The PDK used here is IHP SG13G2 with a modified .lib file: the timing, capacitance and power values were changed, while the .lef, .gds and wire RC files are unchanged. All results below are for the modified .lib, and differ from what the original PDK gives.

File: config.mk
export PLATFORM = ihp-sg13g2
export DESIGN_NAME = mips32_mc_control_flat
export DESIGN_NICKNAME = d
export VERILOG_FILES = /design/src/rtl/mips32_mc_control_pkg.sv /design/src/rtl/mips32_mc_control_if.sv /design/src/rtl/mips32_alu_decode.sv /design/src/rtl/mips32_mc_control.sv /design/src/flat_wrapper.sv
export SDC_FILE = /design/constraint.sdc
export NUM_CORES = 1
export LEC_CHECK = 0
export BUFFER_PORTS_ARGS = -buffer_cell sg13g2_buf_2
export CAP_MARGIN = 20
export CORE_MARGIN = 20
export CORE_UTILIZATION = 45
export CTS_CLUSTER_SIZE = 6
export DETAILED_ROUTE_END_ITERATION = 10
export LIB_FILES = /design/modified/sg13g2_stdcell_typ_1p20V_25C.lib
export PLACE_DENSITY = 0.83
export SETUP_SLACK_MARGIN = 0.4
export SLEW_MARGIN = 20
export SYNTH_ARGS = -nofsm -noshare
export SYNTH_HDL_FRONTEND = slang
export SYNTH_SLANG_ARGS = --single-unit
File: constraint.sdc
create_clock -name clk -period 1.3 [get_ports clk]
set_input_delay 0.26 -clock clk [delete_from_list [all_inputs] [get_ports clk]]
set_output_delay 0.26 -clock clk [all_outputs]
set_load 0.005 [all_outputs]
File: src/rtl/mips32_mc_control_pkg.sv
// Shared definitions for the multi-cycle MIPS32 control unit: state encodings,
// datapath select constants and the existing opcode/function/ALU codes.
package mips32_mc_control_pkg;

  typedef enum logic [3:0] {
    S_FETCH    = 4'd0,
    S_DECODE   = 4'd1,
    S_EXEC_R   = 4'd2,
    S_WB_R     = 4'd3,
    S_EXEC_I   = 4'd4,
    S_WB_I     = 4'd5,
    S_MEM_ADDR = 4'd6,
    S_MEM_RD   = 4'd7,
    S_MEM_WB   = 4'd8,
    S_MEM_WR   = 4'd9,
    S_BRANCH   = 4'd10,
    S_JUMP     = 4'd11,
    S_TRAP     = 4'd12
  } state_t;

  typedef enum logic [2:0] {
    CLS_R   = 3'd0,
    CLS_MEM = 3'd1,
    CLS_IMM = 3'd2,
    CLS_BR  = 3'd3,
    CLS_J   = 3'd4,
    CLS_BAD = 3'd5
  } instr_class_t;

  localparam logic [1:0] SRCB_RT      = 2'd0;
  localparam logic [1:0] SRCB_FOUR    = 2'd1;
  localparam logic [1:0] SRCB_IMM     = 2'd2;
  localparam logic [1:0] SRCB_IMM_SH2 = 2'd3;

  localparam logic [1:0] PCSRC_ALU    = 2'd0;
  localparam logic [1:0] PCSRC_ALUOUT = 2'd1;
  localparam logic [1:0] PCSRC_JUMP   = 2'd2;

  localparam logic [1:0] WDSEL_ALUOUT = 2'd0;
  localparam logic [1:0] WDSEL_MDR    = 2'd1;

  localparam logic [5:0] OP_RTYPE = 6'h00;
  localparam logic [5:0] OP_J     = 6'h02;
  localparam logic [5:0] OP_BEQ   = 6'h04;
  localparam logic [5:0] OP_BNE   = 6'h05;
  localparam logic [5:0] OP_ADDI  = 6'h08;
  localparam logic [5:0] OP_ANDI  = 6'h0C;
  localparam logic [5:0] OP_ORI   = 6'h0D;
  localparam logic [5:0] OP_LW    = 6'h23;
  localparam logic [5:0] OP_SW    = 6'h2B;

  localparam logic [5:0] FN_ADD = 6'h20;
  localparam logic [5:0] FN_SUB = 6'h22;
  localparam logic [5:0] FN_AND = 6'h24;
  localparam logic [5:0] FN_OR  = 6'h25;
  localparam logic [5:0] FN_SLT = 6'h2A;

  localparam logic [2:0] ALU_AND = 3'd0;
  localparam logic [2:0] ALU_OR  = 3'd1;
  localparam logic [2:0] ALU_ADD = 3'd2;
  localparam logic [2:0] ALU_SUB = 3'd6;
  localparam logic [2:0] ALU_SLT = 3'd7;

endpackage

File: src/rtl/mips32_mc_control_if.sv
// Control bus between the instruction register / datapath and the control FSM.
// master = control unit side, slave = datapath side.
interface mips32_mc_control_if;
  logic [5:0] opc;
  logic [5:0] func;
  logic       zero;
  logic       memReady;
  logic       pcWrite;
  logic       irWrite;
  logic       iorD;
  logic       memRead;
  logic       memWrite;
  logic       rfWriteEnable;
  logic       rfWriteAddrSel;
  logic [1:0] rfWriteDataSel;
  logic       aluSrcA;
  logic [1:0] aluSrcB;
  logic [2:0] aluFunc;
  logic       bitXtend;
  logic [1:0] pcSrc;
  logic       isBeq;
  logic       isBne;
  logic       invOpcode;

  modport master (
    input  opc, func, zero, memReady,
    output pcWrite, irWrite, iorD, memRead, memWrite, rfWriteEnable, rfWriteAddrSel,
           rfWriteDataSel, aluSrcA, aluSrcB, aluFunc, bitXtend, pcSrc, isBeq, isBne,
           invOpcode
  );

  modport slave (
    output opc, func, zero, memReady,
    input  pcWrite, irWrite, iorD, memRead, memWrite, rfWriteEnable, rfWriteAddrSel,
           rfWriteDataSel, aluSrcA, aluSrcB, aluFunc, bitXtend, pcSrc, isBeq, isBne,
           invOpcode
  );
endinterface

File: src/rtl/mips32_alu_decode.sv
// Combinational opcode/function decode: instruction class for the DECODE
// dispatch and the ALU operation used by the EXEC states.
module mips32_alu_decode
  import mips32_mc_control_pkg::*;
(
  input  logic [5:0]   opc,
  input  logic [5:0]   func,
  output logic [2:0]   aluFunc,
  output instr_class_t instrClass
);

  always_comb begin
    aluFunc    = ALU_ADD;
    instrClass = CLS_BAD;
    case (opc)
      OP_RTYPE: begin
        instrClass = CLS_R;
        case (func)
          FN_ADD:  aluFunc = ALU_ADD;
          FN_SUB:  aluFunc = ALU_SUB;
          FN_AND:  aluFunc = ALU_AND;
          FN_OR:   aluFunc = ALU_OR;
          FN_SLT:  aluFunc = ALU_SLT;
          default: instrClass = CLS_BAD;
        endcase
      end
      OP_LW, OP_SW:   instrClass = CLS_MEM;
      OP_ADDI:        instrClass = CLS_IMM;
      OP_ANDI: begin
        instrClass = CLS_IMM;
        aluFunc    = ALU_AND;
      end
      OP_ORI: begin
        instrClass = CLS_IMM;
        aluFunc    = ALU_OR;
      end
      OP_BEQ, OP_BNE: instrClass = CLS_BR;
      OP_J:           instrClass = CLS_J;
      default:        instrClass = CLS_BAD;
    endcase
  end

endmodule

File: src/rtl/mips32_mc_control.sv
// Multi-cycle MIPS32 control unit: Moore FSM sequencing fetch, decode, execute,
// memory and write-back, driving the shared datapath's enables and muxes.
module mips32_mc_control
  import mips32_mc_control_pkg::*;
#(
  parameter bit USE_MEM_READY = 1'b1,
  parameter bit TRAP_STICKY   = 1'b1,
  parameter int STATE_W       = 4
) (
  input  logic                 clk,
  input  logic                 rst,
  mips32_mc_control_if.master  bus,
  output logic [STATE_W-1:0]   state
);

  state_t       stateQ;
  instr_class_t decClass;
  logic [2:0]   decAluFunc;
  logic [2:0]   aluFuncQ;
  logic         isLoadQ;
  logic         isBneQ;
  logic         memDone;

  logic       pcWrite, irWrite, iorD, memRead, memWrite;
  logic       rfWriteEnable, rfWriteAddrSel, aluSrcA, bitXtend;
  logic       isBeq, isBne, invOpcode;
  logic [1:0] rfWriteDataSel, aluSrcB, pcSrc;
  logic [2:0] aluFunc;

  mips32_alu_decode uAluDecode (
    .opc        (bus.opc),
    .func       (bus.func),
    .aluFunc    (decAluFunc),
    .instrClass (decClass)
  );

  assign memDone = USE_MEM_READY ? bus.memReady : 1'b1;

  always_ff @(posedge clk) begin
    if (!rst) begin
      stateQ <= S_FETCH;
    end else begin
      case (stateQ)
        S_FETCH:    if (memDone) stateQ <= S_DECODE;
        S_DECODE: begin
          case (decClass)
            CLS_R:   stateQ <= S_EXEC_R;
            CLS_MEM: stateQ <= S_MEM_ADDR;
            CLS_IMM: stateQ <= S_EXEC_I;
            CLS_BR:  stateQ <= S_BRANCH;
            CLS_J:   stateQ <= S_JUMP;
            default: stateQ <= S_TRAP;
          endcase
        end
        S_EXEC_R:   stateQ <= S_WB_R;
        S_EXEC_I:   stateQ <= S_WB_I;
        S_MEM_ADDR: stateQ <= isLoadQ ? S_MEM_RD : S_MEM_WR;
        S_MEM_RD:   if (memDone) stateQ <= S_MEM_WB;
        S_MEM_WR:   if (memDone) stateQ <= S_FETCH;
        S_TRAP:     if (!TRAP_STICKY) stateQ <= S_FETCH;
        default:    stateQ <= S_FETCH;
      endcase
    end
    // opc/func are only looked at in DECODE/EXEC; later states use these copies
    if (stateQ == S_DECODE) begin
      isLoadQ <= (bus.opc == OP_LW);
      isBneQ  <= (bus.opc == OP_BNE);
    end
    if (stateQ == S_EXEC_R || stateQ == S_EXEC_I) aluFuncQ <= decAluFunc;
  end

  always_comb begin
    pcWrite        = 1'b0;
    irWrite        = 1'b0;
    iorD           = 1'b0;
    memRead        = 1'b0;
    memWrite       = 1'b0;
    rfWriteEnable  = 1'b0;
    rfWriteAddrSel = 1'b0;
    rfWriteDataSel = WDSEL_ALUOUT;
    aluSrcA        = 1'b0;
    aluSrcB        = SRCB_RT;
    aluFunc        = ALU_ADD;
    bitXtend       = 1'b0;
    pcSrc          = PCSRC_ALU;
    isBeq          = 1'b0;
    isBne          = 1'b0;
    invOpcode      = 1'b0;
    // While reset is held every strobe stays idle, so nothing aborted can write
    if (rst) begin
      case (stateQ)
        S_FETCH: begin
          memRead = 1'b1;
          aluSrcB = SRCB_FOUR;
          irWrite = memDone;
          pcWrite = memDone;
        end
        S_DECODE:   aluSrcB = SRCB_IMM_SH2;
        S_EXEC_R: begin
          aluSrcA = 1'b1;
          aluFunc = decAluFunc;
        end
        S_WB_R: begin
          rfWriteEnable  = 1'b1;
          rfWriteAddrSel = 1'b1;
          aluFunc        = aluFuncQ;
        end
        S_EXEC_I: begin
          aluSrcA  = 1'b1;
          aluSrcB  = SRCB_IMM;
          aluFunc  = decAluFunc;
          bitXtend = (bus.opc == OP_ANDI) || (bus.opc == OP_ORI);
        end
        S_WB_I: begin
          rfWriteEnable = 1'b1;
          aluFunc       = aluFuncQ;
        end
        S_MEM_ADDR: begin
          aluSrcA = 1'b1;
          aluSrcB = SRCB_IMM;
        end
        S_MEM_RD: begin
          memRead = 1'b1;
          iorD    = 1'b1;
        end
        S_MEM_WB: begin
          rfWriteEnable  = 1'b1;
          rfWriteDataSel = WDSEL_MDR;
        end
        S_MEM_WR: begin
          memWrite = 1'b1;
          iorD     = 1'b1;
        end
        S_BRANCH: begin
          aluSrcA = 1'b1;
          aluFunc = ALU_SUB;
          pcSrc   = PCSRC_ALUOUT;
          isBeq   = !isBneQ;
          isBne   = isBneQ;
          pcWrite = isBneQ ? !bus.zero : bus.zero;
        end
        S_JUMP: begin
          pcSrc   = PCSRC_JUMP;
          pcWrite = 1'b1;
        end
        S_TRAP:     invOpcode = 1'b1;
        default:    ;
      endcase
    end
  end

  assign bus.pcWrite        = pcWrite;
  assign bus.irWrite        = irWrite;
  assign bus.iorD           = iorD;
  assign bus.memRead        = memRead;
  assign bus.memWrite       = memWrite;
  assign bus.rfWriteEnable  = rfWriteEnable;
  assign bus.rfWriteAddrSel = rfWriteAddrSel;
  assign bus.rfWriteDataSel = rfWriteDataSel;
  assign bus.aluSrcA        = aluSrcA;
  assign bus.aluSrcB        = aluSrcB;
  assign bus.aluFunc        = aluFunc;
  assign bus.bitXtend       = bitXtend;
  assign bus.pcSrc          = pcSrc;
  assign bus.isBeq          = isBeq;
  assign bus.isBne          = isBne;
  assign bus.invOpcode      = invOpcode;
  assign state              = STATE_W'(stateQ);

endmodule

File: src/flat_wrapper.sv
// flat-port wrapper written by rule: the top's interface ports become plain ports
module mips32_mc_control_flat import mips32_mc_control_pkg::*;
#(
  parameter bit USE_MEM_READY = 1'b1,
  parameter bit TRAP_STICKY   = 1'b1,
  parameter int STATE_W       = 4
)
  (clk, rst, state, bus_opc, bus_func, bus_zero, bus_memReady, bus_pcWrite, bus_irWrite, bus_iorD, bus_memRead, bus_memWrite, bus_rfWriteEnable, bus_rfWriteAddrSel, bus_rfWriteDataSel, bus_aluSrcA, bus_aluSrcB, bus_aluFunc, bus_bitXtend, bus_pcSrc, bus_isBeq, bus_isBne, bus_invOpcode);
  mips32_mc_control_if bus_i ();
  input  logic clk;
  input  logic rst;
  output logic [STATE_W-1:0] state;
  input wire logic [$bits(bus_i.opc)-1:0] bus_opc;
  input wire logic [$bits(bus_i.func)-1:0] bus_func;
  input wire logic [$bits(bus_i.zero)-1:0] bus_zero;
  input wire logic [$bits(bus_i.memReady)-1:0] bus_memReady;
  output wire logic [$bits(bus_i.pcWrite)-1:0] bus_pcWrite;
  output wire logic [$bits(bus_i.irWrite)-1:0] bus_irWrite;
  output wire logic [$bits(bus_i.iorD)-1:0] bus_iorD;
  output wire logic [$bits(bus_i.memRead)-1:0] bus_memRead;
  output wire logic [$bits(bus_i.memWrite)-1:0] bus_memWrite;
  output wire logic [$bits(bus_i.rfWriteEnable)-1:0] bus_rfWriteEnable;
  output wire logic [$bits(bus_i.rfWriteAddrSel)-1:0] bus_rfWriteAddrSel;
  output wire logic [$bits(bus_i.rfWriteDataSel)-1:0] bus_rfWriteDataSel;
  output wire logic [$bits(bus_i.aluSrcA)-1:0] bus_aluSrcA;
  output wire logic [$bits(bus_i.aluSrcB)-1:0] bus_aluSrcB;
  output wire logic [$bits(bus_i.aluFunc)-1:0] bus_aluFunc;
  output wire logic [$bits(bus_i.bitXtend)-1:0] bus_bitXtend;
  output wire logic [$bits(bus_i.pcSrc)-1:0] bus_pcSrc;
  output wire logic [$bits(bus_i.isBeq)-1:0] bus_isBeq;
  output wire logic [$bits(bus_i.isBne)-1:0] bus_isBne;
  output wire logic [$bits(bus_i.invOpcode)-1:0] bus_invOpcode;
  assign bus_i.opc = bus_opc;
  assign bus_i.func = bus_func;
  assign bus_i.zero = bus_zero;
  assign bus_i.memReady = bus_memReady;
  assign bus_pcWrite = bus_i.pcWrite;
  assign bus_irWrite = bus_i.irWrite;
  assign bus_iorD = bus_i.iorD;
  assign bus_memRead = bus_i.memRead;
  assign bus_memWrite = bus_i.memWrite;
  assign bus_rfWriteEnable = bus_i.rfWriteEnable;
  assign bus_rfWriteAddrSel = bus_i.rfWriteAddrSel;
  assign bus_rfWriteDataSel = bus_i.rfWriteDataSel;
  assign bus_aluSrcA = bus_i.aluSrcA;
  assign bus_aluSrcB = bus_i.aluSrcB;
  assign bus_aluFunc = bus_i.aluFunc;
  assign bus_bitXtend = bus_i.bitXtend;
  assign bus_pcSrc = bus_i.pcSrc;
  assign bus_isBeq = bus_i.isBeq;
  assign bus_isBne = bus_i.isBne;
  assign bus_invOpcode = bus_i.invOpcode;
  mips32_mc_control #(.USE_MEM_READY(USE_MEM_READY), .TRAP_STICKY(TRAP_STICKY), .STATE_W(STATE_W)) u_core (.clk(clk), .rst(rst), .bus(bus_i), .state(state));
endmodule
File: ihp-sg13g2_excerpts/config.mk
# Excerpt of ihp-sg13g2/config.mk
# The design's config.mk overrides what is set with ?=.
export DONT_USE_CELLS += \
sg13g2_lgcp_1 \
sg13g2_sighold \
sg13g2_slgcp_1 \
sg13g2_dfrbp_2
export IO_PLACER_V ?= Metal2
export IO_PLACER_H ?= Metal3
export MIN_ROUTING_LAYER    ?= Metal2
export MAX_ROUTING_LAYER    ?= Metal5
File: ihp-sg13g2_excerpts/tech.lef
# Excerpt of ihp-sg13g2/lef/sg13g2_tech.lef
LAYER Metal2
  TYPE ROUTING ;
  DIRECTION VERTICAL ;
  PITCH 0.48 ;
  WIDTH 0.20 ;
END Metal2
LAYER Metal3
  TYPE ROUTING ;
  DIRECTION HORIZONTAL ;
  PITCH 0.42 ;
  WIDTH 0.20 ;
END Metal3
LAYER Metal4
  TYPE ROUTING ;
  DIRECTION VERTICAL ;
  PITCH 0.48 ;
  WIDTH 0.20 ;
END Metal4
LAYER Metal5
  TYPE ROUTING ;
  DIRECTION HORIZONTAL ;
  PITCH 0.42 ;
  WIDTH 0.20 ;
END Metal5
# Excerpt of ihp-sg13g2/lef/sg13g2_stdcell.lef
SITE CoreSite
  CLASS CORE ;
  SIZE 0.48 BY 3.78 ;
END CoreSite
File: ihp-sg13g2_excerpts/setRC.tcl
# Excerpt of ihp-sg13g2/setRC.tcl
# Resistance in kohm and capacitance in pF, per um of wire. Final timing uses extracted values instead.
set_layer_rc -layer Metal2 -resistance 2.53519E-03 -capacitance 1.69121E-04
set_layer_rc -layer Metal3 -resistance 1.54329E-03 -capacitance 1.82832E-04
set_layer_rc -layer Metal4 -resistance 6.31424E-04 -capacitance 1.66454E-04
set_layer_rc -layer Metal5 -resistance 6.84051E-04 -capacitance 8.57431E-05
set_wire_rc -signal -resistance 2.07259E-03 -capacitance 1.73072E-04
set_wire_rc -clock -resistance 2.48603E-03 -capacitance 1.44812E-04
File: ihp-sg13g2_excerpts/modified/cells.lib
/* modified .lib (not the original values) */
/* Excerpt of the modified library that the flow read. Cells: for some kinds of gate, the type with
   the most instances after synthesis (run 1). Some cells of the worst setup path after layout (run
   1) are included. Some of that path's arcs have their delay table, with only the index points near
   the path's slews and loads. Of an arc's conditions, only those that set its delay on the path are
   kept. Further tables are examples, with their first few index points only. Everything else is
   left out. */
/* /design/modified/sg13g2_stdcell_typ_1p20V_25C.lib (modified) */
library (sg13g2_stdcell_typ_1p20V_25C) {
  delay_model : table_lookup;
  capacitive_load_unit (1,pf);
  leakage_power_unit : "1pW";
  time_unit : "1ns";
  voltage_unit : "1V";
  nom_voltage : 1.2;
  power_lut_template (POWER_7x7ds1) {
    variable_1 : input_transition_time;
    variable_2 : total_output_net_capacitance;
  }
  lu_table_template (TIMING_DELAY_7x7ds1) {
    variable_1 : input_net_transition;
    variable_2 : total_output_net_capacitance;
  }
  power_lut_template (passive_POWER_7x1ds1) {
    variable_1 : input_transition_time;
  }
  cell (sg13g2_a21oi_1) {
    area : 9.072;
    cell_leakage_power : 137.372;
    pin (Y) {
      direction : "output";
      function : "!((A1*A2)+B1)";
      max_capacitance : 0.3;
      timing () {
        related_pin : "B1";
        timing_sense : negative_unate;
        timing_type : combinational;
        when : "(A1 * !A2)";
        cell_rise (TIMING_DELAY_7x7ds1) {
          index_1 ("0.0186, 0.0966, 0.174");
          index_2 ("0.001, 0.0234");
          values ( \
            "0.0389416, 0.156536", \
            "0.0628973, 0.187545", \
            "0.0774953, 0.217116" \
          );
        }
      }
    }
    pin (A1) {
      direction : "input";
      capacitance : 0.00424963;
    }
    pin (A2) {
      direction : "input";
      capacitance : 0.00429978;
    }
    pin (B1) {
      direction : "input";
      capacitance : 0.00405839;
    }
  }
  cell (sg13g2_and2_1) {
    area : 9.072;
    cell_leakage_power : 147.243;
    pin (X) {
      direction : "output";
      function : "(A*B)";
      max_capacitance : 0.3;
      timing () {
        related_pin : "A";
        timing_sense : positive_unate;
        timing_type : combinational;
        cell_rise (TIMING_DELAY_7x7ds1) {
          index_1 ("0.0186, 0.0966, 0.174");
          index_2 ("0.001, 0.0234, 0.039");
          values ( \
            "0.0716013, 0.145889, 0.193088", \
            "0.106366, 0.181705, 0.228822", \
            "0.12918, 0.205411, 0.252772" \
          );
        }
      }
    }
    pin (A) {
      direction : "input";
      capacitance : 0.00261884;
    }
    pin (B) {
      direction : "input";
      capacitance : 0.0026122;
    }
  }
  cell (sg13g2_buf_2) {
    area : 9.072;
    cell_leakage_power : 279.579;
    pin (X) {
      direction : "output";
      function : "A";
      max_capacitance : 0.6;
      timing () {
        related_pin : "A";
        timing_sense : positive_unate;
        timing_type : combinational;
        cell_rise (TIMING_DELAY_7x7ds1) {
          index_1 ("0.0186, 0.0966");
          index_2 ("0.001, 0.0468, 0.078");
          values ( \
            "0.0661606, 0.148918, 0.200561", \
            "0.11034, 0.194373, 0.245959" \
          );
        }
      }
    }
    pin (A) {
      direction : "input";
      capacitance : 0.00371935;
    }
  }
  cell (sg13g2_dfrbpq_1) {
    area : 48.9888;
    cell_leakage_power : 387.992;
    pin (Q) {
      direction : "output";
      function : "IQ";
      max_capacitance : 0.3;
    }
    pin (CLK) {
      direction : "input";
      capacitance : 0.00371137;
      internal_power () {
        rise_power (passive_POWER_7x1ds1) {
          index_1 ("0.0186, 0.0966");
          values ( \
            "0.00961072, 0.00927463" \
          );
        }
      }
    }
    pin (D) {
      direction : "input";
      capacitance : 0.00190229;
    }
    pin (RESET_B) {
      direction : "input";
      capacitance : 0.00681612;
    }
    ff (IQ,IQN) {
      clear : "RESET_B'";
      clocked_on : "CLK";
      next_state : "D";
    }
  }
  cell (sg13g2_dfrbpq_2) {
    area : 50.8032;
    pin (Q) {
      direction : "output";
      function : "IQ";
      max_capacitance : 0.6;
      timing () {
        related_pin : "CLK";
        timing_sense : non_unate;
        timing_type : rising_edge;
        cell_rise (TIMING_DELAY_7x7ds1) {
          index_1 ("0.0186, 0.0966");
          index_2 ("0.0468, 0.078");
          values ( \
            "0.232068, 0.27432", \
            "0.268481, 0.310702" \
          );
        }
      }
    }
    pin (CLK) {
      direction : "input";
      capacitance : 0.00372394;
    }
    pin (D) {
      direction : "input";
      capacitance : 0.0019072;
    }
    pin (RESET_B) {
      direction : "input";
      capacitance : 0.00687516;
    }
    ff (IQ,IQN) {
      clear : "RESET_B'";
      clocked_on : "CLK";
      next_state : "D";
    }
  }
  cell (sg13g2_inv_1) {
    area : 5.4432;
    cell_leakage_power : 79.384;
    pin (Y) {
      direction : "output";
      function : "!(A)";
      max_capacitance : 0.3;
      timing () {
        related_pin : "A";
        timing_sense : negative_unate;
        timing_type : combinational;
        cell_rise (TIMING_DELAY_7x7ds1) {
          index_1 ("0.0186, 0.0966");
          index_2 ("0.001, 0.0234");
          values ( \
            "0.0275567, 0.113762", \
            "0.0533768, 0.170688" \
          );
        }
      }
    }
    pin (A) {
      direction : "input";
      capacitance : 0.00421515;
    }
  }
  cell (sg13g2_mux2_1) {
    area : 18.144;
    cell_leakage_power : 283.29;
    pin (X) {
      direction : "output";
      function : "(!S*A0)+(S*A1)";
      max_capacitance : 0.3;
      timing () {
        related_pin : "A0";
        timing_sense : positive_unate;
        timing_type : combinational;
        cell_rise (TIMING_DELAY_7x7ds1) {
          index_1 ("0.0186, 0.0966");
          index_2 ("0.001, 0.0234, 0.039");
          values ( \
            "0.0653205, 0.123709, 0.160411", \
            "0.0946831, 0.153347, 0.190128" \
          );
        }
      }
    }
    pin (A0) {
      direction : "input";
      capacitance : 0.0040318;
    }
    pin (A1) {
      direction : "input";
      capacitance : 0.00418268;
    }
    pin (S) {
      direction : "input";
      capacitance : 0.00732295;
    }
  }
  cell (sg13g2_nand2_1) {
    area : 7.2576;
    cell_leakage_power : 107.244;
    pin (Y) {
      direction : "output";
      function : "!(A*B)";
      max_capacitance : 0.3;
      timing () {
        related_pin : "A";
        timing_sense : negative_unate;
        timing_type : combinational;
        cell_rise (TIMING_DELAY_7x7ds1) {
          index_1 ("0.0186, 0.0966, 0.174");
          index_2 ("0.001, 0.0234, 0.039");
          values ( \
            "0.0165841, 0.063408, 0.0949701", \
            "0.0319051, 0.0945445, 0.127232", \
            "0.0395509, 0.119215, 0.155807" \
          );
        }
      }
      internal_power () {
        related_pin : "B";
        rise_power (POWER_7x7ds1) {
          index_1 ("0.0186, 0.0966");
          index_2 ("0.001, 0.0234, 0.039");
          values ( \
            "0.00141943, 0.00152679, 0.00150883", \
            "0.00130842, 0.00142773, 0.00143152" \
          );
        }
      }
    }
    pin (A) {
      direction : "input";
      capacitance : 0.00386715;
    }
    pin (B) {
      direction : "input";
      capacitance : 0.00399068;
    }
  }
  cell (sg13g2_nor2_1) {
    area : 7.2576;
    cell_leakage_power : 86.2404;
    pin (Y) {
      direction : "output";
      function : "!(A+B)";
      max_capacitance : 0.3;
      internal_power () {
        related_pin : "B";
        rise_power (POWER_7x7ds1) {
          index_1 ("0.0186, 0.0966");
          index_2 ("0.001, 0.0234, 0.039");
          values ( \
            "0.00186792, 0.00221729, 0.00221939", \
            "0.00179816, 0.00200548, 0.00203518" \
          );
        }
      }
    }
    pin (A) {
      direction : "input";
      capacitance : 0.00398329;
    }
    pin (B) {
      direction : "input";
      capacitance : 0.00382397;
    }
  }
  cell (sg13g2_nor2b_2) {
    area : 12.7008;
    pin (Y) {
      direction : "output";
      function : "!(A+!B_N)";
      max_capacitance : 0.6;
      timing () {
        related_pin : "B_N";
        timing_sense : positive_unate;
        timing_type : combinational;
        cell_rise (TIMING_DELAY_7x7ds1) {
          index_1 ("0.0966, 0.174");
          index_2 ("0.001, 0.0468");
          values ( \
            "0.135237, 0.292467", \
            "0.164523, 0.322673" \
          );
        }
      }
    }
    pin (A) {
      direction : "input";
      capacitance : 0.00742986;
    }
    pin (B_N) {
      direction : "input";
      capacitance : 0.00351142;
    }
  }
  cell (sg13g2_o21ai_1) {
    area : 9.072;
    cell_leakage_power : 98.7792;
    pin (Y) {
      direction : "output";
      function : "!((A1+A2)*B1)";
      max_capacitance : 0.3;
      timing () {
        related_pin : "B1";
        timing_sense : negative_unate;
        timing_type : combinational;
        when : "(!A1 * A2)";
        cell_fall (TIMING_DELAY_7x7ds1) {
          index_1 ("0.0966, 0.174");
          index_2 ("0.001, 0.0234");
          values ( \
            "0.0482396, 0.155011", \
            "0.0586151, 0.186739" \
          );
        }
      }
    }
    pin (A1) {
      direction : "input";
      capacitance : 0.00384357;
    }
    pin (A2) {
      direction : "input";
      capacitance : 0.00380828;
    }
    pin (B1) {
      direction : "input";
      capacitance : 0.00365898;
    }
  }
  cell (sg13g2_or2_1) {
    area : 9.072;
    cell_leakage_power : 167.747;
    pin (X) {
      direction : "output";
      function : "(A+B)";
      max_capacitance : 0.3;
      timing () {
        related_pin : "A";
        timing_sense : positive_unate;
        timing_type : combinational;
        cell_rise (TIMING_DELAY_7x7ds1) {
          index_1 ("0.0186, 0.0966, 0.174");
          index_2 ("0.001, 0.0234");
          values ( \
            "0.0603124, 0.130905", \
            "0.100078, 0.17123", \
            "0.125722, 0.197804" \
          );
        }
      }
    }
    pin (A) {
      direction : "input";
      capacitance : 0.00251812;
    }
    pin (B) {
      direction : "input";
      capacitance : 0.00234306;
    }
  }
  cell (sg13g2_tiehi) {
    area : 7.2576;
    cell_leakage_power : 66.776;
    pin (L_HI) {
      direction : "output";
      function : "1";
    }
  }
  cell (sg13g2_xor2_1) {
    area : 14.5152;
    cell_leakage_power : 218.084;
    pin (X) {
      direction : "output";
      function : "(A^B)";
      max_capacitance : 0.3;
      timing () {
        related_pin : "B";
        timing_sense : positive_unate;
        timing_type : combinational;
        when : "!A";
        cell_rise (TIMING_DELAY_7x7ds1) {
          index_1 ("0.0966, 0.174, 0.3294");
          index_2 ("0.001, 0.0234, 0.039");
          values ( \
            "0.143338, 0.319729, 0.44072", \
            "0.172082, 0.348575, 0.469552", \
            "0.21452, 0.391447, 0.512712" \
          );
        }
      }
    }
    pin (A) {
      direction : "input";
      capacitance : 0.00706668;
    }
    pin (B) {
      direction : "input";
      capacitance : 0.0063168;
    }
  }
}
# results with the modified .lib
# Yosys cells after proc, flatten, opt, wreduce, memory -nomap -nowiden
# Index checks and enable logic that the tools add are counted.
[word_totals]
reg_bits = 9
latchBits = 0
ramBits = 0
rom_bits = 0
output_inout_bits = 25
wordCells = 99
mem_count = 0
[classes]
add_sub_neg = 0
mul = 0
div_mod_pow = 0
n_lt_le_gt_ge = 0
eq_ne = 32
n_shift = 0
mux = 43
bitwise = 1
n_reduce_logical = 19
[op_table]
columns = ["op", "n"]
rows = [
  ["6-bit == test, second input constant", 7],
  ["4-bit one-hot mux with 8 select lines", 1],
  ["1-bit two-way mux", 25],
  ["4-bit == test, second input constant", 5],
  ["4-bit one-hot mux with 5 select lines", 1],
  ["6-bit by 4-bit == test with 1-bit output, second input constant", 3],
  ["3-bit one-hot mux with 3 select lines", 2],
  ["4-bit by 3-bit == test with 1-bit output, second input constant", 4],
  ["4-bit two-way mux", 4],
  ["3-bit one-hot mux with 5 select lines", 1],
  ["2-bit OR reduction", 7],
  ["6-bit by 3-bit == test with 1-bit output, second input constant", 2],
  ["3-bit one-hot mux with 4 select lines", 1],
  ["4-bit by 2-bit == test with 1-bit output, second input constant", 2],
  ["3-bit by 2-bit == test with 1-bit output, second input constant", 2],
  ["6-bit by 2-bit == test with 1-bit output, second input constant", 1],
  ["6-bit zero test", 1],
  ["2-bit two-way mux", 3],
  ["3-bit two-way mux", 2],
  ["2-bit inequality test, second input constant", 3],
  ["2-bit one-hot mux with 3 select lines", 1],
  ["3-bit OR reduction", 2],
  ["5-bit OR reduction", 1],
  ["4-bit by 1-bit == test with 1-bit output, second input constant", 1],
  ["11 further kinds", 13],
]

# Logic depth before layout (Yosys ltp)
# Gate-level depths: netlist (run 1).
[depth]
depth_word = 7
depth_mapped = 6

# Cells and area by module
# Synthesis (run 1) repeated with hierarchy kept, for this count alone.
[unflattened]
cells_unflattened = 153
area_unflattened_um2 = 1841.4
[modules_own_cells]
columns = ["module", "instances", "cells_each", "area_per_inst_um2", "seq_area_each_um2"]
rows = [
  ["mips32_mc_control", 1, 122, 1538.5, 440.9],
  ["mips32_alu_decode", 1, 31, 302.9, 0.0],
]

# Worst setup path after synthesis (run 1)
# OpenSTA, ideal clock, no wires.
[synth_timing]
path_kind = "in2out"
from = "input port bus_opc[4]"
to = "output port bus_aluFunc[2]"
t_arrival_ps = 977
required_time_ps = 1040
path_slack_ps = 63
path_stages = 5
path_buffers = 0
path_cell_list = "nor4_2 -> and4_2 -> and2_1 -> mux2_1 -> a21o_1"
[synth_between]
elab_chain_cells = 4
elab_cells_between_ends = 6
classes_between = "eq/ne (2); mux (3); reduce/logical (1)"
[synth_lines]
columns = ["element", "line", "text"]
rows = [
  ["start: declaration", "flat_wrapper.sv:13", "input wire logic [$bits(bus_i.opc)-1:0] bus_opc;"],
  ["6-bit by 4-bit == test with 1-bit output / 6-bit zero test (equally long branches)", "mips32_alu_decode.sv:15", "case (opc)"],
  ["3-bit one-hot mux with 3 select lines *", "mips32_alu_decode.sv:15", ""],
  ["3-bit one-hot mux with 3 select lines *", "mips32_mc_control.sv:91", "case (stateQ)"],
  ["3-bit two-way mux *", "mips32_mc_control.sv:90", "if (rst) begin"],
  ["end: declaration", "flat_wrapper.sv:27", "output wire logic [$bits(bus_i.aluFunc)-1:0] bus_aluFunc;"],
]
# Every way passes the cells marked *; elsewhere a longest branch is shown, timed or not.

# Worst setup path in the final report (run 1)
[layout_timing]
from = "register u_core.stateQ[2] (netlist: u_core.state[2])"
to = "output port bus_aluFunc[0]"
[layout_between]
elab_chain_cells = 4
elab_cells_between_ends = 9
classes_between = "eq/ne (5); mux (2); reduce/logical (2)"
[layout_lines]
columns = ["element", "line", "text"]
rows = [
  ["start: declaration", "mips32_mc_control.sv:16", "state_t stateQ;"],
  ["start signal: assignment", "mips32_mc_control.sv:57", "S_MEM_ADDR: stateQ <= isLoadQ ? S_MEM_RD : S_MEM_WR;"],
  ["4-bit by 3-bit == test with 1-bit output / 4-bit by 2-bit == test with 1-bit output (equally long branches)", "mips32_mc_control.sv:91", ""],
  ["2-bit OR reduction (no source line)", "-", ""],
  ["3-bit one-hot mux with 3 select lines *", "mips32_mc_control.sv:91", ""],
  ["3-bit two-way mux *", "mips32_mc_control.sv:90", ""],
]
# Marked as above.

# The excerpt's cells in the synthesized netlist (run 1)
[synth_cells_by_type]
columns = ["cell", "n", "total_area_um2"]
rows = [
  ["nor2_1", 24, 174.2],
  ["nand2_1", 14, 101.6],
  ["a21oi_1", 11, 99.8],
  ["o21ai_1", 11, 99.8],
  ["inv_1", 11, 59.9],
  ["dfrbpq_1", 9, 440.9],
  ["and2_1", 5, 45.4],
  ["mux2_1", 3, 54.4],
  ["xor2_1", 2, 29.0],
  ["buf_2", 2, 18.1],
  ["or2_1", 2, 18.1],
  ["nor2b_2", 1, 12.7],
  ["tiehi", 1, 7.3],
  ["types not in the excerpt (18)", 60, 660.1],
  ["all cells", 156, 1821.4],
]

# Cell delays on the worst setup path of the routed design (run 1)
# Loads are pin plus wire capacitance. Wire resistance can move a delay away from a plain table lookup.
[layout_launch]
path_kind = "reg2out"
launch_clk_at_ns = 0.2141
[layout_path_arcs]
columns = ["cell", "pins", "edge_in_out", "input_wire_delay_ns", "input_transition_ns", "fanout", "output_load_pF", "cell_delay_ns", "out_arrival_ns"]
rows = [
  ["dfrbpq_2", "CLK->Q", "rise->rise", 0.0000, 0.0901, 7, 0.0524, 0.2723, 0.4864],
  ["xor2_1", "B->X", "rise->rise", 0.0011, 0.1099, 2, 0.0114, 0.2304, 0.7180],
  ["nor2b_2", "B_N->Y", "rise->rise", 0.0001, 0.1636, 3, 0.0183, 0.2202, 0.9383],
  ["o21ai_1", "B1->Y", "rise->fall", 0.0003, 0.1180, 1, 0.0057, 0.0749, 1.0134],
  ["a21oi_1", "B1->Y", "fall->rise", 0.0001, 0.0562, 1, 0.0049, 0.0715, 1.0850],
  ["buf_2", "A->X", "rise->rise", 0.0000, 0.0627, 1, 0.0078, 0.1034, 1.1885],
]
[layout_capture]
t_arrival_ns = 1.1886
required_time_ns = 1.0400
path_slack_ns = -0.1486

# results with the modified .lib
==> flow_summary.ini, run 1 <==
[worst_setup_path]
crit_arrival_ns = 1.19
cp_capture_point = bus_aluFunc[0]
timing.critical_path.slowest_cell_delay_ns = 0.27
worst-path-stages = 5
cp_data_required_time_ns = 1.04
path_cells = xor2_1, nor2b_2, o21ai_1, a21oi_1, buf_2
crit-reg2reg-launch = u_core.state[2]$_SDFFE_PN0P_
cpLargestDelayFamily = flip-flops
criticalPathCategory = flip-flop to output port
timing.critical_path.from = u_core.state[2]$_SDFFE_PN0P_
reg_to_reg_slack_setup_ns = -0.07
timing.critical_path.fanout_max = 7
critical_path_buf_inv_count = 1
worst_r2r_path_depth = 9
worstSetupStartpointType = flip-flop
critPathSlowestCell = dfrbpq_2
r2r_end = u_core.state[2]$_SDFFE_PN0P_
endpoint_kind = output port

[power]
max-vdd-ir-drop_mv = 5.603
finalPower_mw = 2.481
power-per-cell-area_mw_per_mm2 = 767.4
power_leakage_nw = 89.28

[grt]
groute.layer.metal2.usage_pct = 21.53
global_route.usage.metal4_pct = 1.099
metal3_usage_pct = 10.61
routing_layer_with_the_top_usage_in_global_route = Metal2
wire_length_of_the_first_global_routing_pass_um = 9532
pin_count_of_the_biggest_net_entering_global_routing = 9
globalRouteTotalUtil_pct = 7.890
grt_overflow_total = 0
number_of_global_route_vias_before_repair = 1475
initial_antenna_violation_count = 0

[cts]
numCtsBuffers = 3
cts-root-buf = buf_2
insertion_delay_ns = 0.21
clk_pin_slew_ns = 0.09
clock_sinks = 9
clock_tree.buffer_depth = 2
cts_hold_repair.buffers = 0
cts_tree = built
ctsHtreeMaxLevel = 1

[final_layout]
finish.instance_area_mm2 = 0.003233
antenna-diode-count = 0
drive_gt1_share_pct = 43.68
syn_to_final_growth_pct = 77.49
finalNetCount = 294

[floorplanning]
floorplan.initialDensity_pct = 47.54
io-pin-count = 41
die_area_mm2 = 0.01074
die_height_um = 103.6
num_tap_cells = 0
die-width_um = 103.6
core.rowCount = 16
placeableCoreArea_mm2 = 0.003832

[yosys]
synth_area_per_cell_um2 = 11.68
mappedNetlistArea_mm2 = 0.001822
yosysWarnings = 1
yosys_register_bits = 9
synth.lib_cells_used.distinct = 31
synth_cells = 156
synth_sequential_area_ratio_pct = 24.21

[timing]
peak_freq_mhz = 690.3
max-slew-margin-rel_pct = 86.17
tightestPinTransition_ns = 0.3467
timing.final.hold_violations = 0
finalClockSkew_ns = 0.002984
setup_slack_ns = -0.1486
setup_violations = 20
timing.setup.tns_ns = -1.629
hold_slack_ns = 0.3054
fanout_violations = 0
rsz0062_at_grt = true
finalCriticalPeriod_ns = 1.449
timing.final.crit_share_pct = 111.4
drv_slew = 0

[drt]
drt-total-wl_um = 7414
drt_via_density = 6.249
dr_total_vias = 1731
route.antenna.remaining_nets = 0
initialDrtViolationCount = 193
dr.pass1.iters = 5
remaining_drc_errors = 0
routed_wl_per_cell_um = 26.77

[place]
place.port_buffers = 39
placement.cell_area_mm2 = 0.002424
hpwlAfterDp_um = 4164
place.gp.congestion = 0.5552

[status]
failed_checks = setup timing
status = complete, but fails checks

[job]
max-cap-violations = 0

[hold_path]
hp-class = flip-flop to flip-flop
sequential cells by signal, indices dropped and copies added (netlist names):
register         count
u_core.isBneQ        1
u_core.isLoadQ       1
u_core.aluFuncQ      3
u_core.state         4
worst min-delay path, delay by kind of cell, from the launching register on:
family	cells	cell delay [ns]
flip-flops	1	0.21
AND/OR/NAND/NOR	1	0.04
AO/OA/AOI/OAI	1	0.04
routing by layer:
metal,vias to the layer above,wire [µm]
Metal2,799,3462
Metal4,0,1058
Metal1,783,-
Metal5,-,0
Metal3,149,2893
cell usage in the layout, fill, tap and decap left out, drive strengths merged:
master,synthesis,routed
or2,2,2
nor2b,12,12
mux2,4,4
a21o,5,5
nor3,5,5
and4,3,3
nand3b,2,2
a21oi,11,11
and2,5,5
tiehi,1,9
nand3,7,7
nor2,24,24
xor2,2,2
nand2b,4,4
o21ai,11,11
inv,12,12
buf,5,118
dfrbpq,9,9
tielo,1,1
and3,1,1
nand2,14,14
a22oi,8,8
nor4,5,5
a221oi,3,3
worst min-delay path by stage:
stage	end	cells past startpoint	slack [ns]	start
global route	u_core.aluFuncQ[0]$_DFFE_PP_	2	0.33	u_core.aluFuncQ[0]$_DFFE_PP_
finish	u_core.aluFuncQ[0]$_DFFE_PP_	2	0.31	u_core.aluFuncQ[0]$_DFFE_PP_
detailed placement	u_core.aluFuncQ[0]$_DFFE_PP_	2	0.28	u_core.aluFuncQ[0]$_DFFE_PP_
global placement	u_core.aluFuncQ[0]$_DFFE_PP_	2	0.27	u_core.aluFuncQ[0]$_DFFE_PP_
floorplan	u_core.aluFuncQ[0]$_DFFE_PP_	2	0.25	u_core.aluFuncQ[0]$_DFFE_PP_
CTS	u_core.aluFuncQ[0]$_DFFE_PP_	2	0.31	u_core.aluFuncQ[0]$_DFFE_PP_
cells by family after synthesis:
family	after synthesis	share of synthesized area [%]
compound gates	38	21.60
xor+xnor	2	1.594
buf+inv	17	6.774
flops	9	24.21
mux	4	4.084
other cells	2	0.7969
simple gates	84	40.94
cells in the mapped netlist, drive strengths merged:
cell	number	area share [%]
nor2	24	9.6
a221oi	3	2.4
nor2b	12	6.2
nor4	5	3.6
a21oi	11	5.5
tiehi	1	0.40
a22oi	8	4.8
nand3b	2	1.4
and3	1	0.70
inv	12	3.7
o21ai	11	5.5
or2	2	1.0
and4	3	2.5
nand2b	4	2.0
buf	5	3.1
nand2	14	5.6
nand3	7	3.5
tielo	1	0.40
mux2	4	4.1
xor2	2	1.6
nor3	5	2.5
and2	5	2.5
a21o	5	3.5
dfrbpq	9	24
timing repair:
| action | in CTS | in global routing |
|---|---|---|
| setup buffers | 32 | 18 |
| endpoints found under the setup margin | 32 | 33 |
| pin swaps | 24 | 19 |
| gates resized for setup | 55 | 18 |
metrics by stage:
step	utilization, %	setup slack, ns	cells
global route	84.38	-0.2179	277
CTS	79.02	-0.1306	259
detailed placement	63.26	-0.1498	223
finish	84.38	-0.1486	277
global placement	63.26	-0.1104	223
floorplan	-	0.08257	164
where the power goes:
part           switching [mW]  internal (mW)
clock                  0.0851         0.0408
combinational            1.08          0.736
sequential              0.116          0.420
cell type report:
class	instances	area (µm²)
flip-flops and latches	9	448.2
multi-input cells	128	1426
inverters	12	87.09
clock buffers	4	36.29
repair buffers	114	1163
tie cells	10	72.58
fillers	139	598.8
No activity file was read; power rests on OpenSTA's default activity.
==> run 2: changes to the inputs <==
PLACE_DENSITY = 0.72   (was 0.83)
clock period = 1.61 ns   (was 1.3 ns; I/O delays follow)
# results with the modified .lib
==> flow_summary.ini, run 2 (synthesis gave the netlist of run 1 again) <==
[place]
placement.cell_area_mm2 = 0.002308
place.port_buffers = 39
place.gp.congestion = 0.5806
hpwlAfterDp_um = 4017
dp.cells = 214
placement.setup.worst_slack_ns = -0.01233

[floorplanning]
die-width_um = 103.6
die_area_mm2 = 0.01074
num_tap_cells = 0
io-pin-count = 41
placeableCoreArea_mm2 = 0.003832
floorplan.initialDensity_pct = 47.54
core.rowCount = 16
die_height_um = 103.6

[worst_setup_path]
endpoint_kind = output port
critical_path_buf_inv_count = 2
critPathSlowestCell = and4_2
criticalPathCategory = primary input to output port
crit-reg2reg-launch = u_core.state[0]$_SDFFE_PN0P_
worstSetupStartpointType = primary input
crit_arrival_ns = 1.24
timing.critical_path.slowest_cell_delay_ns = 0.25
path_cells = buf_16, nor4_2, and4_2, and2_1, mux2_1, a21o_1, buf_2
timing.critical_path.fanout_max = 3
cpLargestDelayFamily = simple AND/OR/NAND/NOR gates
cp_data_required_time_ns = 1.29
timing.critical_path.from = bus_opc[0]

[cts]
clk_pin_slew_ns = 0.09
numCtsBuffers = 3
insertion_delay_ns = 0.21
clock_tree.buffer_depth = 2
cts_tree = built
cts_hold_repair.buffers = 0
ctsHtreeMaxLevel = 1
clock_sinks = 9
cts-root-buf = buf_2

[timing]
finalCriticalPeriod_ns = 1.561
finalClockSkew_ns = 0.01015
fanout_violations = 0
peak_freq_mhz = 640.7
timing.final.crit_share_pct = 96.95
drv_slew = 0
timing.final.hold_violations = 0
setup_violations = 0
timing.setup.tns_ns = 0
tightestPinTransition_ns = 0.3758
max-slew-margin-rel_pct = 85.01
hold_slack_ns = 0.2695
setup_slack_ns = 0.04917
rsz0062_at_grt = true

[grt]
initial_antenna_violation_count = 0
pin_count_of_the_biggest_net_entering_global_routing = 9
number_of_global_route_vias_before_repair = 1457
wire_length_of_the_first_global_routing_pass_um = 9338
grt_overflow_total = 0
globalRouteTotalUtil_pct = 7.812

[drt]
initialDrtViolationCount = 201
drt_via_density = 5.696
route.antenna.remaining_nets = 0
routed_wl_per_cell_um = 23.23
dr_total_vias = 1538
dr.pass1.iters = 4
remaining_drc_errors = 0
drt-total-wl_um = 6273

[hold_path]
worst_hold_startpoint = rst
hp-class = primary input to flip-flop

[final_layout]
finalNetCount = 287
syn_to_final_growth_pct = 69.72
antenna-diode-count = 0
most-common-layout-cells = buf_2 (54), buf_1 (46), nor2_1 (14), o21ai_1 (11), nor2_2 (10)
finish.instance_area_mm2 = 0.003092
final_standard_cell_count_with_taps_included_and_fillers_excluded = 270
final_util_pct = 80.68
layout.cells.most_common = buf_2
largest_reg_flops = 4
drive_gt1_share_pct = 39.63

[power]
internal-power_mw = 0.9069
finalPower_mw = 1.823
power_leakage_nw = 93.25
p_sw_mw = 0.9158
clock_power_share_pct = 5.2
power_switching_share_pct = 50.24
power_frac_seq_pct = 22.6
max-vdd-ir-drop_mv = 5.436
share_comb_of_total_power_pct = 72.2
power-per-cell-area_mw_per_mm2 = 589.6

[status]
status = finished, final reports clean

[job]
max-cap-violations = 0
run 2: cell types whose count changed in the layout (fill, tap and decap cells not counted), moves of 2 or more:
cell    change
nor2_2      -7
buf_8       -3
buf_2       -3
buf_1       -3
nor2_1      +7
buf_4       +2
run 2: final timing paths:
check        cells after the start                           end  slack [ns]
max                              7                bus_aluFunc[2]        0.05
min                              3  u_core.state[1]$_SDFFE_PN0P_        0.27
max reg2reg                     11  u_core.aluFuncQ[2]$_DFFE_PP_        0.07
min reg2reg                      2  u_core.aluFuncQ[0]$_DFFE_PP_        0.28
run 2: metal layers:
metal	GRT usage (%)	vias up	wire length [µm]	share of wire [%]
Metal1	-	767	-	-
Metal2	21.85	685	3225	51
Metal3	10.51	86	2542	41
Metal4	0.5497	0	506	8.1
Metal5	0	-	0	0
run 2: worst min-delay path: stages:
cell	delay [ns]
buf_8	0.07
nand3b_1	0.04
a21oi_1	0.02
run 2: cell type report:
cell class	count	area, µm²
Clock buffer	4	36.29
Multi-Input combinational cell	128	1388
Tie cell	10	72.58
Sequential cell	9	448.2
Fill cell	155	740.3
Timing Repair Buffer	107	1072
Inverter	12	74.39
run 2: repair_timing:
| item | in CTS | in global routing |
|---|---|---|
| setup buffers | 37 | 15 |
| hold endpoints to repair | 0 | 0 |
| pin swaps | 17 | 18 |
| setup endpoints to repair | 26 | 29 |
| resized for setup | 43 | 24 |
run 2: power by group through the flow:
stage / clock network, mW / registers [mW] / logic, mW
global placement: 0 / 0.409 / 0.796
floorplan: 0 / 0.402 / 0.569
global route: 0.107 / 0.416 / 1.43
CTS: 0.0967 / 0.403 / 1.12
detailed placement: 0 / 0.413 / 0.807
finish: 0.0949 / 0.412 / 1.32
==> run 3: changes to the inputs <==
ABC_AREA = 1   (was unset)
CORE_AREA = 18 18 81 84   (was unset)
CORE_MARGIN = unset   (was 20)
CORE_UTILIZATION = unset   (was 45)
DIE_AREA = 0 0 99 102   (was unset)
GPL_TIMING_DRIVEN = 0   (was unset)
PLACE_DENSITY = 0.7   (was 0.72)
# results with the modified .lib
==> flow_summary.ini, run 3 <==
[timing]
drv_slew = 0
tightestPinTransition_ns = 0.1892
timing.final.crit_share_pct = 96.80
peak_freq_mhz = 641.6
fanout_violations = 0
timing.final.hold_violations = 0
finalCriticalPeriod_ns = 1.559
setup_violations = 0
max-slew-margin-rel_pct = 92.46
setup_slack_ns = 0.05145
finalClockSkew_ns = 0.002338
rsz0062_at_grt = true
timing.setup.tns_ns = 0

[yosys]
yosys.cell_count.top_type = nand2_1
synth_sequential_area_ratio_pct = 26.44
synth.top_cells.by_area = dfrbpq_1 (26%), nand2_1 (11%), nand3_1 (9.2%), inv_1 (7.8%), a21oi_1 (6.0%)
synth_top_cell_by_area = dfrbpq_1
synthTopCellsByCount = nand2_1 (26), inv_1 (24), nand3_1 (17)
synth_cells = 153
yosysWarnings = 1
synth.lib_cells_used.distinct = 22
yosys_register_bits = 9
mappedNetlistArea_mm2 = 0.001667
synth_area_per_cell_um2 = 10.90
ys.flop_type = dfrbpq_1
synth.top_cell.area_share_pct = 26.44

[cts]
ctsHtreeMaxLevel = 1
cts_hold_repair.buffers = 0
cts_tree = built
numCtsBuffers = 3
cts-root-buf = buf_2
insertion_delay_ns = 0.20
clock_tree.buffer_depth = 2
clock_sinks = 9
clk_pin_slew_ns = 0.08

[grt]
initial_antenna_violation_count = 0
number_of_global_route_vias_before_repair = 1315
globalRouteTotalUtil_pct = 6.863
pin_count_of_the_biggest_net_entering_global_routing = 9
grt_overflow_total = 0
wire_length_of_the_first_global_routing_pass_um = 7660

[worst_setup_path]
cp_data_required_time_ns = 1.29
reg_to_reg_slack_setup_ns = 0.47
endpoint_kind = output port
crit_arrival_ns = 1.24
timing.critical_path.fanout_max = 5
worst_r2r_path_depth = 7
critPathSlowestCell = dfrbpq_2
path_cells = inv_4, nand2_2, buf_1, buf_1, buf_2, nor2_2, inv_2, a21oi_2, buf_2
timing.critical_path.slowest_cell_delay_ns = 0.25
timing.critical_path.from = u_core.state[3]$_SDFFE_PN0P_
crit-reg2reg-launch = u_core.state[3]$_SDFFE_PN0P_
worst-path-stages = 9
criticalPathCategory = flip-flop to output port
critical_path_buf_inv_count = 6
cp_capture_point = bus_aluSrcA
r2r_end = u_core.isBneQ$_DFFE_PP_
worstSetupStartpointType = flip-flop
cpLargestDelayFamily = buffers and inverters

[final_layout]
layout.cells.most_common = buf_1
nFillCells = 199
antenna-diode-count = 0
syn_to_final_growth_pct = 76.06
largest_reg_flops = 4
drive_gt1_share_pct = 43.63
final_standard_cell_count_with_taps_included_and_fillers_excluded = 259
finalNetCount = 276
most-common-layout-cells = buf_1 (45), buf_2 (44), nand3_1 (17), nand2_1 (15), nand2_2 (13)

[place]
dp.cells = 201
place.gp.congestion = 0.5116
hpwlAfterDp_um = 3609
placement.setup.worst_slack_ns = -0.04600
place.port_buffers = 38

[drt]
initialDrtViolationCount = 117
drt_via_density = 5.467
drt-total-wl_um = 5636
route.antenna.remaining_nets = 0
dr.pass1.iters = 4
dr_total_vias = 1416
routed_wl_per_cell_um = 21.76
remaining_drc_errors = 0

[floorplanning]
die-width_um = 99
die_height_um = 102
num_tap_cells = 0
io-pin-count = 41
core.rowCount = 17
placeableCoreArea_mm2 = 0.004010
die_area_mm2 = 0.01010
floorplan.initialDensity_pct = 41.58

[power]
power-per-cell-area_mw_per_mm2 = 474.1
max-vdd-ir-drop_mv = 8.103
power_leakage_nw = 113.4

[status]
status = finished, final reports clean

[hold_path]
hp-class = primary input to flip-flop

[job]
max-cap-violations = 0
-- run 3: changes by cell type after synthesis, moves of 4 or more --
cell      delta
inv_1       +13
nor2_1      -14
a22oi_1      -8
nand3b_1     +5
and2_1       -5
a21o_1       -4
nand4_1      +8
nor2_2       +5
nor2b_1      -8
nand3_1     +10
nor4_1       -4
nand2_1     +12
-- run 3: layout make-up --
type                    count  area (µm²)  area share (%)
multi-input cells         110        1105           37.64
repair buffers             94       965.3           32.88
flip-flops and latches      9       448.2           15.27
inverters                  30       255.8           8.714
tie cells                  10       72.58           2.472
plain buffers               2       52.62           1.792
clock buffers               4       36.29           1.236
-- run 3: where the power goes --
part,total (mW),internal (mW),switching [mW]
combinational,0.875,0.310,0.565
sequential,0.425,0.348,0.0767
clock,0.0918,0.0328,0.0589
-- run 3: logic make-up after synthesis --
logic type | after synthesis | synth area share, %
other | 2 | 0.8705
buffers and inverters | 32 | 12.73
AOI/OAI and AO/OA | 21 | 11.64
DFF | 9 | 26.44
and+or+nand+nor | 89 | 48.31
-- run 3: how the worst min path moves through the flow --
stage                                       from                            to  slack (ns)  cells past startpoint
finish                                       rst  u_core.state[2]$_SDFFE_PN0P_        0.28                      3
global route                                 rst  u_core.state[2]$_SDFFE_PN0P_        0.26                      3
CTS                                          rst  u_core.state[2]$_SDFFE_PN0P_        0.27                      3
detailed placement  u_core.aluFuncQ[0]$_DFFE_PP_  u_core.aluFuncQ[0]$_DFFE_PP_        0.27                      2
global placement    u_core.aluFuncQ[0]$_DFFE_PP_  u_core.aluFuncQ[0]$_DFFE_PP_        0.27                      2
floorplan           u_core.aluFuncQ[0]$_DFFE_PP_  u_core.aluFuncQ[0]$_DFFE_PP_        0.26                      2
-- run 3: timing repair --
item                                    in CTS  in global routing
endpoints found under the setup margin      20                 25
gates resized for setup                     24                 47
pin swaps                                   12                 20
setup buffers                               33                 21
-- run 3: per-stage QoR --
| step | power, mW | util, % | cell area, µm² | hold WS (ns) |
|---|---|---|---|---|
| finish | 1.392 | 73.21 | 2936 | 0.2752 |
| global route | 1.501 | 73.21 | 2936 | 0.2649 |
| CTS | 1.217 | 62.71 | 2515 | 0.2714 |
| detailed placement | 0.9969 | 52.94 | 2123 | 0.2736 |
| global placement | 0.9834 | 52.58 | 2108 | 0.2712 |
| floorplan | 0.8038 | - | 1764 | 0.2580 |
-- run 3: routing by layer --
| layer | up-vias | GRT usage, % | routed length, µm |
|---|---|---|---|
| Metal1 | 703 | - | - |
| Metal2 | 618 | 18.43 | 2868 |
| Metal3 | 95 | 8.919 | 2089 |
| Metal4 | 0 | 1.222 | 679 |
| Metal5 | - | 0 | 0 |
-- run 3: worst min-delay path, delay by kind of cell --
kind            cells  cell delay, ns
compound gates      2            0.07
buf+inv             1            0.07
